===== src/rtl/mag_sample_source.sv =====
// mag_sample_source: I/Q alpha-max-plus-beta-min magnitude, peak-hold decimation, paced amplitude/next output
// Ports: clk, rst_n (async active-low); in_valid/in_i/in_q signed sample stream, no backpressure;
//        clr_ovf clears sticky ovf; amplitude/next paced result strobe, at least NEXT_GAP cycles apart.
module mag_sample_source #(
    parameter int IN_W     = 16,
    parameter int DECIM    = 4,
    parameter int NEXT_GAP = 5
) (
    input  logic            clk,
    input  logic            rst_n,
    input  logic            in_valid,
    input  logic [IN_W-1:0] in_i,
    input  logic [IN_W-1:0] in_q,
    input  logic            clr_ovf,
    output logic [15:0]     amplitude,
    output logic            next,
    output logic            ovf
);
    localparam int AW = IN_W - 1;
    localparam int MW = (IN_W + 1 > 17) ? IN_W + 1 : 17;

    logic [IN_W-1:0] w_neg_i, w_neg_q;
    logic [AW-1:0]   w_abs_i, w_abs_q;
    logic [MW-1:0]   w_sum;
    logic [15:0]     w_mag16, w_pval, w_head;
    logic [1:0]      w_widx;
    logic            w_push, w_fire, w_pop, w_drop, w_wr;

    logic            r_v1, r_v2, r_v3, r_next, r_ovf;
    logic [AW-1:0]   r_a, r_b, r_mx, r_mn;
    logic [15:0]     r_mag, r_peak, r_buf0, r_buf1, r_amp;
    logic [8:0]      r_dcnt;
    logic [1:0]      r_cnt;
    logic [7:0]      r_gap;

    // Negating the most negative code wraps back to itself (MSB still set), which flags saturation.
    assign w_neg_i = -in_i;
    assign w_neg_q = -in_q;
    assign w_abs_i = !in_i[IN_W-1] ? in_i[AW-1:0] : w_neg_i[IN_W-1] ? '1 : w_neg_i[AW-1:0];
    assign w_abs_q = !in_q[IN_W-1] ? in_q[AW-1:0] : w_neg_q[IN_W-1] ? '1 : w_neg_q[AW-1:0];

    assign w_sum   = MW'(r_mx) + MW'(r_mn >> 2) + MW'(r_mn >> 3);
    assign w_mag16 = |w_sum[MW-1:16] ? 16'hFFFF : w_sum[15:0];

    assign w_push = r_v3 && r_dcnt == 9'(DECIM - 1);
    assign w_pval = r_mag > r_peak ? r_mag : r_peak;

    // A fresh push may go straight out when the buffer is empty, giving the 4-cycle latency.
    assign w_fire = (r_cnt != 2'd0 || w_push) && r_gap == 8'd0 && !r_next;
    assign w_pop  = w_fire && r_cnt != 2'd0;
    assign w_drop = w_push && r_cnt == 2'd2 && !w_pop;
    assign w_wr   = w_push && !w_drop && !(w_fire && r_cnt == 2'd0);
    assign w_head = r_cnt != 2'd0 ? r_buf0 : w_pval;
    assign w_widx = r_cnt - {1'b0, w_pop};

    assign amplitude = r_amp;
    assign next      = r_next;
    assign ovf       = r_ovf;

    always_ff @(posedge clk or negedge rst_n) begin
        if (!rst_n) begin
            r_v1  <= 1'b0;
            r_v2  <= 1'b0;
            r_v3  <= 1'b0;
            r_a   <= '0;
            r_b   <= '0;
            r_mx  <= '0;
            r_mn  <= '0;
            r_mag <= '0;
        end else begin
            r_v1  <= in_valid;
            r_a   <= w_abs_i;
            r_b   <= w_abs_q;
            r_v2  <= r_v1;
            r_mx  <= r_a > r_b ? r_a : r_b;
            r_mn  <= r_a > r_b ? r_b : r_a;
            r_v3  <= r_v2;
            r_mag <= w_mag16;
        end
    end

    always_ff @(posedge clk or negedge rst_n) begin
        if (!rst_n) begin
            r_dcnt <= '0;
            r_peak <= '0;
        end else if (r_v3) begin
            r_dcnt <= w_push ? 9'd0 : r_dcnt + 9'd1;
            r_peak <= w_push ? 16'd0 : w_pval;
        end
    end

    always_ff @(posedge clk or negedge rst_n) begin
        if (!rst_n) begin
            r_cnt  <= '0;
            r_buf0 <= '0;
            r_buf1 <= '0;
            r_amp  <= '0;
            r_next <= 1'b0;
            r_gap  <= '0;
            r_ovf  <= 1'b0;
        end else begin
            r_cnt  <= r_cnt + {1'b0, w_wr} - {1'b0, w_pop};
            if (w_pop)
                r_buf0 <= r_buf1;
            // Later assignment wins, so a write into slot 0 overrides the shift.
            if (w_wr && !w_widx[0])
                r_buf0 <= w_pval;
            if (w_wr && w_widx[0])
                r_buf1 <= w_pval;
            if (w_fire)
                r_amp <= w_head;
            r_next <= w_fire;
            r_gap  <= w_fire ? 8'(NEXT_GAP - 1) : r_gap != 8'd0 ? r_gap - 8'd1 : r_gap;
            r_ovf  <= w_drop ? 1'b1 : clr_ovf ? 1'b0 : r_ovf;
        end
    end
endmodule

===== config.mk =====
export PLATFORM = asap7
export DESIGN_NAME = mag_sample_source
export DESIGN_NICKNAME = d
export VERILOG_FILES = /design/src/rtl/mag_sample_source.sv
export SDC_FILE = /design/constraint.sdc
export NUM_CORES = 1
export LEC_CHECK = 0
export ABC_AREA = 1
export BUFFER_PORTS_ARGS = -buffer_cell BUFx2_ASAP7_75t_R
export CAP_MARGIN = 20
export CORE_UTILIZATION = 25
export CORNER = WC
export CTS_CLUSTER_DIAMETER = 40
export DETAILED_ROUTE_END_ITERATION = 16
export HOLD_SLACK_MARGIN = 5.0
export PLACE_DENSITY = 0.39
export SYNTH_ARGS = -nofsm -noshare
export SYNTH_HDL_FRONTEND = slang
export SYNTH_SLANG_ARGS = --single-unit

===== constraint.sdc =====
# times in ps, capacitances in fF
create_clock -name clk -period 530 [get_ports clk]
set_input_delay 53 -clock clk [delete_from_list [all_inputs] [get_ports clk]]
set_output_delay 53 -clock clk [all_outputs]
set_load 1 [all_outputs]

==> metrics, run 1 <==
Final Slew Violations=0; largest net degree at the start of global routing=44; power per cell area=8850 mW/mm2; drt drc=0; I/O pins=54; Setup Crit Path Kind=reg -> reg; H-tree depth=4; Global Route Usage Sum=5.20%; fin nets=1523; Top FF cell, synth=DFFASRHQNx1; DRT Wirelength=2940 um; hold path startpoint=in_i[3]; fraction of power consumed by the clock network=19.5%; Antenna Nets Post-Route=0; Pleak=1680 nW; storage element area=61.4 um2; RR Startpoint=r_mn[3]$_DFF_PN0_; Initial Util=25.4%; multi-input logic area=81.5 um2; switching share of power=42.7%; most common cell in the netlist=NAND2x1; CTS Buffer Depth=2; synthesized area per cell=0.136 um2; top post-synthesis cells by count=NAND2x1 (207), INVx1 (194), DFFASRHQNx1 (162); DRT Pass-1 Iters=3; sequential share of the synthesized area=39.6%; register bit total from synthesis=162; via density per instance=5.77; fmax=1940 MHz; row cnt=91; Die H=26.9 um; Sink Count=162; Worst Path Arrival=597 ps; M2 wire length=1260 um; measured slew at the worst slew-check pin=173 ps; Iteration-0 DRC Markers=179; ys async rst share=100%; dpl cells=1561; Fin Clk Skew=12.4 ps; net switching power=0.000704 W; Die Width=26.9 um; IO buf count=53; Num CTS Buffers=17; Antenna Cells=0; Int Pwr=0.000944 W; die area=725 um2; Critical Path RT=612 ps; setup TNS=0 ps; Worst Hold Class=in -> reg; Tmin final=515 ps; first-pass GRT wire length=4780 um; Distinct cells, synth=40; Mapped Cells=1138; share of the synthesized area in the top cell type=39.6%; crit path max fanout=3; Seq pwr share=26.2%; outcome=finished, final reports clean; Final Setup Violations=0; Detailed Place HPWL=2270 um; wire per inst=1.76 um; grt total ovfl=0; Mapped Area=155 um2; relative slew slack=45.8%; hold_ws=11.5 ps; clk slew on worst S/H paths=20 ps; Fillers=2929; M4 wire len=94 um; type of destination of the critical path=flip-flop; Final Hold Vio Count=0; clock root cell=BUFx8; wire length on M3=1540 um; core area=610 um2; vias in the first global route=9316; DR vias=9628; Comb power frac=54.3%; Crit. Startpoint=r_mn[3]$_DFF_PN0_; leading cell types by total area after synthesis=DFFASRHQNx1 (40%), NAND2x1 (12%), OAI21x1 (10%); Syn-to-layout area delta=20.1%; maximum vdd drop=0.00360 V; share of cells above drive strength 1=23.9%; Yosys top cell by area=DFFASRHQNx1; CTS tree=built; RSZ-0062 raised after global routing=false; startpoint class of the critical path=flip-flop; Syn. warnings=1; fin crit share=97.2%; Clock Latency Late Sink=123 ps; final std cells w/o fill=1669; routability cong.=0.534; max-cap violations=0
[through the flow]
step	total power (W)	setup slack [ps]	utilization (%)	instance area [um2]
2_1_floorplan	0.00118	8.07	-	162
3_3_place_gp	0.00132	-3.20	28.4	173
3_5_place_dp	0.00132	-3.31	28.4	173
4_1_cts	0.00166	0.634	30.3	185
5_1_grt	0.00173	0.0633	30.5	186
6_report	0.00165	14.7	30.5	186
[layout by cell type, fill, tap and decap left out, types with 3 or more instances in the layout]
cell type,n
AND2x2,18
AND3x1,21
AND4x1,3
AO21x1,24
AOI21x1,49
AOI22x1,18
BUFx16f,16
BUFx2,169
BUFx3,6
BUFx5,6
BUFx6f,8
BUFx8,3
DFFASRHQNx1,162
FAx1,13
INVx1,186
INVx2,11
INVx3,3
INVx4,3
INVx5,4
INVx6,5
MAJx2,5
NAND2x1,205
NAND2x2,6
NAND3x1,24
NOR2x1,109
NOR3x1,3
OA21x2,10
OAI21x1,136
OR2x2,10
OR3x1,7
TIEHIx1,162
XNOR2x2,24
XOR2x2,41
[cell families after synthesis]
group                      Yosys count  share of synthesized area [%]
AOI/OAI and AO/OA                  246                           18.5
xor gates and xnor gates            65                           6.72
adders and majority gates           18                           2.13
buffers and inverters              235                           8.06
DFF                                162                           39.6
other                                1                         0.0282
and+or+nand+nor                    411                           25.0
[power groups by stage]
stage	sequential (W)	combinational (W)	clock, W
2_1_floorplan	0.000440	0.000744	0
3_3_place_gp	0.000438	0.000883	0
3_5_place_dp	0.000438	0.000886	0
4_1_cts	0.000433	0.000897	0.000329
5_1_grt	0.000439	0.000955	0.000341
6_report	0.000432	0.000896	0.000321
[final cells by class]
class / instances / share of cell area (%)
clock buffer: 19 / 2.98
sequential: 162 / 33.0
clock inverter: 13 / 0.689
tie: 162 / 3.80
multi-input combinational: 741 / 43.7
tap: 182 / 2.85
timing repair buffer: 190 / 8.09
inverter: 200 / 4.89
[metal layers]
layer  track usage, %  vias up  part of all wire [%]
M5               1.44        0                   1.7
M6                  0        0                     0
M7                  0        -                     0
M4               1.70       34                   3.2
M3               10.8      135                    52
M1                  -     4023                     -
M2               11.4     5436                    43
[worst paths after layout]
kind                                                  end  slack (ps)  cells past startpoint
max in group asynchronous            r_gap[6]$_DFFE_PN0P_         442                      4
worst max-delay path                  r_mag[13]$_DFF_PN0_          15                      8
worst min-delay path                     r_a[3]$_DFF_PN0_          12                      4
min in group asynchronous       amplitude[10]$_DFFE_PN0P_          18                      4
worst max register to register        r_mag[13]$_DFF_PN0_          15                      8
worst min register to register             r_v2$_DFF_PN0_          68                      1
[registers in the layout (all words and copies together), names as in the netlist, 2 cells and up]
signal	flops
r_mx	15
r_a	15
r_buf0	16
r_peak	16
r_mn	13
r_dcnt	9
r_b	15
amplitude	16
r_mag	16
r_buf1	16
r_cnt	2
r_gap	8
[critical path, stage by stage, from the launching register on]
cell,delay [ps]
DFFASRHQNx1,106
FAx1,103
NAND2x1,49
FAx1,43
AO21x1,47
BUFx2,39
NAND3x1,25
NAND2x1,18
XOR2x2,48
[what timing repair did]
item / 4_1_cts / 5_1_grt
hold buffers: 65 / 1
setup buffers: 2 / 7
cloned: 0 / 1
endpoints found under the hold margin: 70 / 1
pin swaps: 2 / 13
endpoints found under the setup margin: 3 / 68
(Power assumes the default switching activity.)
==> run 2: changes to the inputs <==
- CTS_BUF_LIST: not set -> BUFx4_ASAP7_75t_R
==> run 2 against run 1 <==
Compared with the run above:
- sequential power is 0.9% lower
- non-clock buffer count is 41 higher
- via count is 1.5% higher
- global-route usage hardly changed
- power is 8.6% lower
- fmax is 0.90% higher
- first-iteration DRC count is 2.2% lower
- register-to-register slack better by 5 ps
- clock power is 46% lower
- worst hold slack better by 12 ps
==> metrics, run 2 (same netlist as run 1, synthesis figures left out) <==
outcome=finished, final reports clean; DR vias=9774; H-tree depth=4; critical path's largest stage delay=98 ps; DRT Wirelength=2970 um; measured slew at the worst slew-check pin=174 ps; Tmin final=511 ps; core area=610 um2; power per cell area=8120 mW/mm2; multi-input logic area=81.5 um2; wire length on M3=1550 um; Final WS setup=19.3 ps; Die H=26.9 um; DRT Pass-1 Iters=3; Global Route Usage Sum=5.21%; Detailed Place HPWL=2270 um; die area=725 um2; share of cells above drive strength 1=26.0%; routability cong.=0.534; dpl ws=-3.31 ps; drt drc=0; clock root cell=BUFx4; fin nets=1564; Initial Util=25.4%; type of destination of the critical path=flip-flop; Clock Latency Late Sink=128 ps; commonest non-fill, non-tap cell in the layout=BUFx2; Worst Hold Class=in -> reg; maximum vdd drop=0.00267 V; IO buf count=53; row cnt=91; Sink Count=162; Critical Path RT=623 ps; CTS Buffer Depth=2; Antenna Cells=0; max-cap violations=0; Setup Crit Path Kind=reg -> reg; via density per instance=5.72; highest-count cells in the layout ignoring fill and taps=BUFx2 (207), NAND2x1 (206), INVx1 (184); fmax=1960 MHz; CP cell instances=INVx2, FAx1, OR2x2, AND2x2, INVx1, OAI21x1, AO21x1, AOI21x1, NAND2x1, XOR2x2; Final Hold Vio Count=0; Final Slew Violations=0; Num CTS Buffers=17; grt total ovfl=0; CTS tree=built; Antenna Nets Post-Route=0; crit path max fanout=3; relative slew slack=45.8%; Pleak=1630 nW; crit path buf inv count=2; largest net degree at the start of global routing=44; fin crit share=96.4%; Worst Path Arrival=604 ps; clk slew on worst S/H paths=41 ps; I/O pins=54; setup TNS=0 ps; Final Setup Violations=0; Syn-to-layout area delta=19.6%; Fin Clk Skew=11.0 ps; M2 wire length=1270 um; startpoint class of the critical path=flip-flop; Fillers=2942; CP top delay family=simple AND/OR/NAND/NOR gates; M4 wire len=98 um; CP max stage cell=DFFASRHQNx1; Iteration-0 DRC Markers=175; storage element area=61.4 um2; Die Width=26.9 um; wire per inst=1.74 um; vias in the first global route=9382; first-pass GRT wire length=4800 um
[run 2: cell count changes in the layout (fill, tap and decap cells not counted), sizes merged]
cell	previous run	this run
INV	213	214
BUF	209	249
[run 2: per-stage QoR]
step | total power (W) | std cells | util (%) | hold slack [ps] | cell area, um2
detailed placement | 0.00132 | 1561 | 28.4 | 60.4 | 173
global placement | 0.00132 | 1561 | 28.4 | 60.2 | 173
floorplan | 0.00118 | 1299 | - | 24.8 | 162
CTS | 0.00151 | 1685 | 30.0 | 5.35 | 183
global route | 0.00159 | 1710 | 30.4 | 5.52 | 186
finish | 0.00151 | 1710 | 30.4 | 23.1 | 186
[run 2: power by group]
part           leakage (nW)  internal, W  switching (W)
registers               375     0.000371      0.0000575
clock network          52.3    0.0000600       0.000113
logic                  1200     0.000390       0.000513
[run 2: final timing paths]
kind                       depth (start not counted)  slack [ps]         startpoint                   endpoint
max                                               10          19  r_mn[9]$_DFF_PN0_        r_mag[13]$_DFF_PN0_
min                                                5          23            in_i[2]           r_a[2]$_DFF_PN0_
max reg2reg                                       10          19  r_mn[9]$_DFF_PN0_        r_mag[13]$_DFF_PN0_
min reg2reg                                        1          67     r_v1$_DFF_PN0_             r_v2$_DFF_PN0_
max in group asynchronous                          5         432              rst_n       r_gap[6]$_DFFE_PN0P_
min in group asynchronous                          5          25              rst_n  amplitude[10]$_DFFE_PN0P_
[run 2: routing by layer]
metal | share of wire (%) | GRT usage [%] | up-vias
M1 | - | - | 4106
M2 | 43 | 11.5 | 5507
M3 | 52 | 10.8 | 127
M4 | 3.3 | 1.69 | 34
M5 | 1.6 | 1.40 | 0
M6 | 0 | 0 | 0
M7 | 0 | 0 | -
[run 2: what timing repair did]
action	4_1_cts	5_1_grt
pin swaps	3	13
setup buffers	2	15
endpoints found under the hold margin	73	9
endpoints found under the setup margin	4	69
gates cloned	0	1
hold buffers	90	9
[run 2: final cells by class]
cell class | instances | share of cell area [%]
sequential | 162 | 33.1
tap | 182 | 2.86
tie | 162 | 3.82
multi-input combinational | 741 | 43.9
timing repair buffer | 231 | 9.75
inverter | 200 | 4.91
clock buffer | 18 | 0.990
clock inverter | 14 | 0.723
[run 2: tightest hold or removal path, delay by kind of cell]
family / cells / cell delay, ps
AO/OA/AOI/OAI: 2 / 48
buffers and inverters: 3 / 72
==> run 3: changes to the inputs <==
- REMOVE_ABC_BUFFERS: not set -> 1
- SLEW_MARGIN: not set -> 20
==> run 3 against run 2 <==
Compared with the run above:
- critical path depth stayed put
- highest routed layer unchanged
- via count fell by 1.8%
- wire length is 4.3% lower
==> metrics, run 3 (same netlist as run 1, synthesis figures left out) <==
power per cell area=8110 mW/mm2; max-cap violations=0; Crit. Startpoint=r_mn[6]$_DFF_PN0_; R2R Setup Slk=17 ps; Die H=26.9 um; DRT Pass-1 Iters=4; Setup Crit Path Kind=reg -> reg; Final Setup Violations=0; vias in the first global route=9198; routability cong.=0.540; placed inst area=172 um2; multi-input logic area=81.8 um2; Antenna Nets Post-Route=0; crit path max fanout=3; Syn-to-layout area delta=18.9%; Clock Latency Late Sink=125 ps; share of cells above drive strength 1=25.2%; hold path startpoint=in_q[11]; wire per inst=1.68 um; storage element area=61.4 um2; relative slew slack=47.3%; total power=0.00150 W; final instance area=185 um2; fmax=1950 MHz; Sink Count=162; Fillers=2957; setup TNS=0 ps; Initial Util=25.4%; commonest non-fill, non-tap cell in the layout=NAND2x1; Final WS setup=17.0 ps; Worst Hold Class=in -> reg; grt total ovfl=0; clk slew on worst S/H paths=40 ps; CTS tree=built; Tmin final=513 ps; Die Width=26.9 um; Fin Clk Skew=10.7 ps; via density per instance=5.68; reg2reg end=r_mag[13]$_DFF_PN0_; path depth of the worst reg2reg path=10; Detailed Place HPWL=2190 um; I/O pins=54; largest net degree at the start of global routing=58; Num CTS Buffers=17; clock root cell=BUFx4; core area=610 um2; CTS Buffer Depth=2; first-pass GRT wire length=4630 um; DR vias=9596; dpl cells=1552; hold path depth=6; Pleak=1620 nW; RSZ-0062 raised after global routing=true; DRT Wirelength=2840 um; H-tree depth=4; Iteration-0 DRC Markers=139; Worst Path Arrival=607 ps; type of destination of the critical path=flip-flop; Critical Path RT=624 ps; Global Route Usage Sum=4.98%; Hold Path End=r_b[11]$_DFF_PN0_; maximum vdd drop=0.00235 V; measured slew at the worst slew-check pin=169 ps; dpl ws=-4.93 ps; Antenna Cells=0; row cnt=91; fin crit share=96.8%; die area=725 um2; Final Hold Vio Count=0; fin nets=1542; final std cells w/o fill=1688; Final Slew Violations=0; outcome=finished, final reports clean; drt drc=0; IO buf count=53; highest-count cells in the layout ignoring fill and taps=NAND2x1 (203), BUFx2 (186), INVx1 (184); RR Startpoint=r_mn[6]$_DFF_PN0_; startpoint class of the critical path=flip-flop
[run 3: cell count changes in the layout (fill, tap and decap cells not counted), moves of 2 or more]
cell and change:
INVx3 +6, BUFx2 -21, INVx2 -2, NAND2x2 +3
NAND2x1 -3, BUFx5 -4, INVx4 -2
[run 3: timing repair]
item / 4_1_cts / 5_1_grt
cloned: 0 / 2
pin swaps: 3 / 31
hold endpoints to repair: 89 / 4
setup buffers: 2 / 9
hold buffers: 87 / 4
endpoints found under the setup margin: 5 / 67
[run 3: power by group]
group          switching (W)  internal [W]  leakage (nW)
Combinational       0.000512      0.000385          1190
Clock               0.000110     0.0000572          49.7
Sequential         0.0000611      0.000371           375
[run 3: how the worst max path moves through the flow]
stage | to | cells past startpoint
floorplan | r_buf0[15]$_DFFE_PN0P_ | 7
detailed placement | r_mag[13]$_DFF_PN0_ | 8
finish | r_mag[13]$_DFF_PN0_ | 10
global placement | r_mag[13]$_DFF_PN0_ | 8
global route | r_buf1[2]$_DFFE_PN0P_ | 10
CTS | r_peak[6]$_DFFE_PN0P_ | 11
[run 3: area by class of cell]
cell class / instances / share of cell area, %
multi-input combinational: 741 / 44.3
sequential: 162 / 33.3
timing repair buffer: 208 / 8.88
inverter: 200 / 4.96
tie: 162 / 3.84
tap: 182 / 2.88
clock buffer: 17 / 0.940
clock inverter: 15 / 0.838
timing repair inverter: 1 / 0.0632
[run 3: critical path, cell delays in order, from the launching register on]
cell         delay (ps)
DFFASRHQNx1          98
INVx2                29
FAx1                 92
OR2x2                53
NAND2x1              26
NOR2x1               21
AO21x1               38
BUFx2                38
NAND3x1              25
NAND2x1              18
XOR2x2               48
[run 3: per-layer routing]
layer	up-vias	global-route usage (%)	routed length, um
M4	37	1.59	96
M5	0	1.32	47
M1	4060	-	-
M2	5346	11.0	1210
M3	153	10.3	1480
M6	0	0	0
M7	-	0	0
[run 3: per-stage QoR]
step,utilization [%],hold WS [ps]
6_report,30.2,18.5
5_1_grt,30.2,5.16
4_1_cts,29.9,6.44
3_5_place_dp,28.3,60.1
3_3_place_gp,28.3,60.1
2_1_floorplan,-,24.8
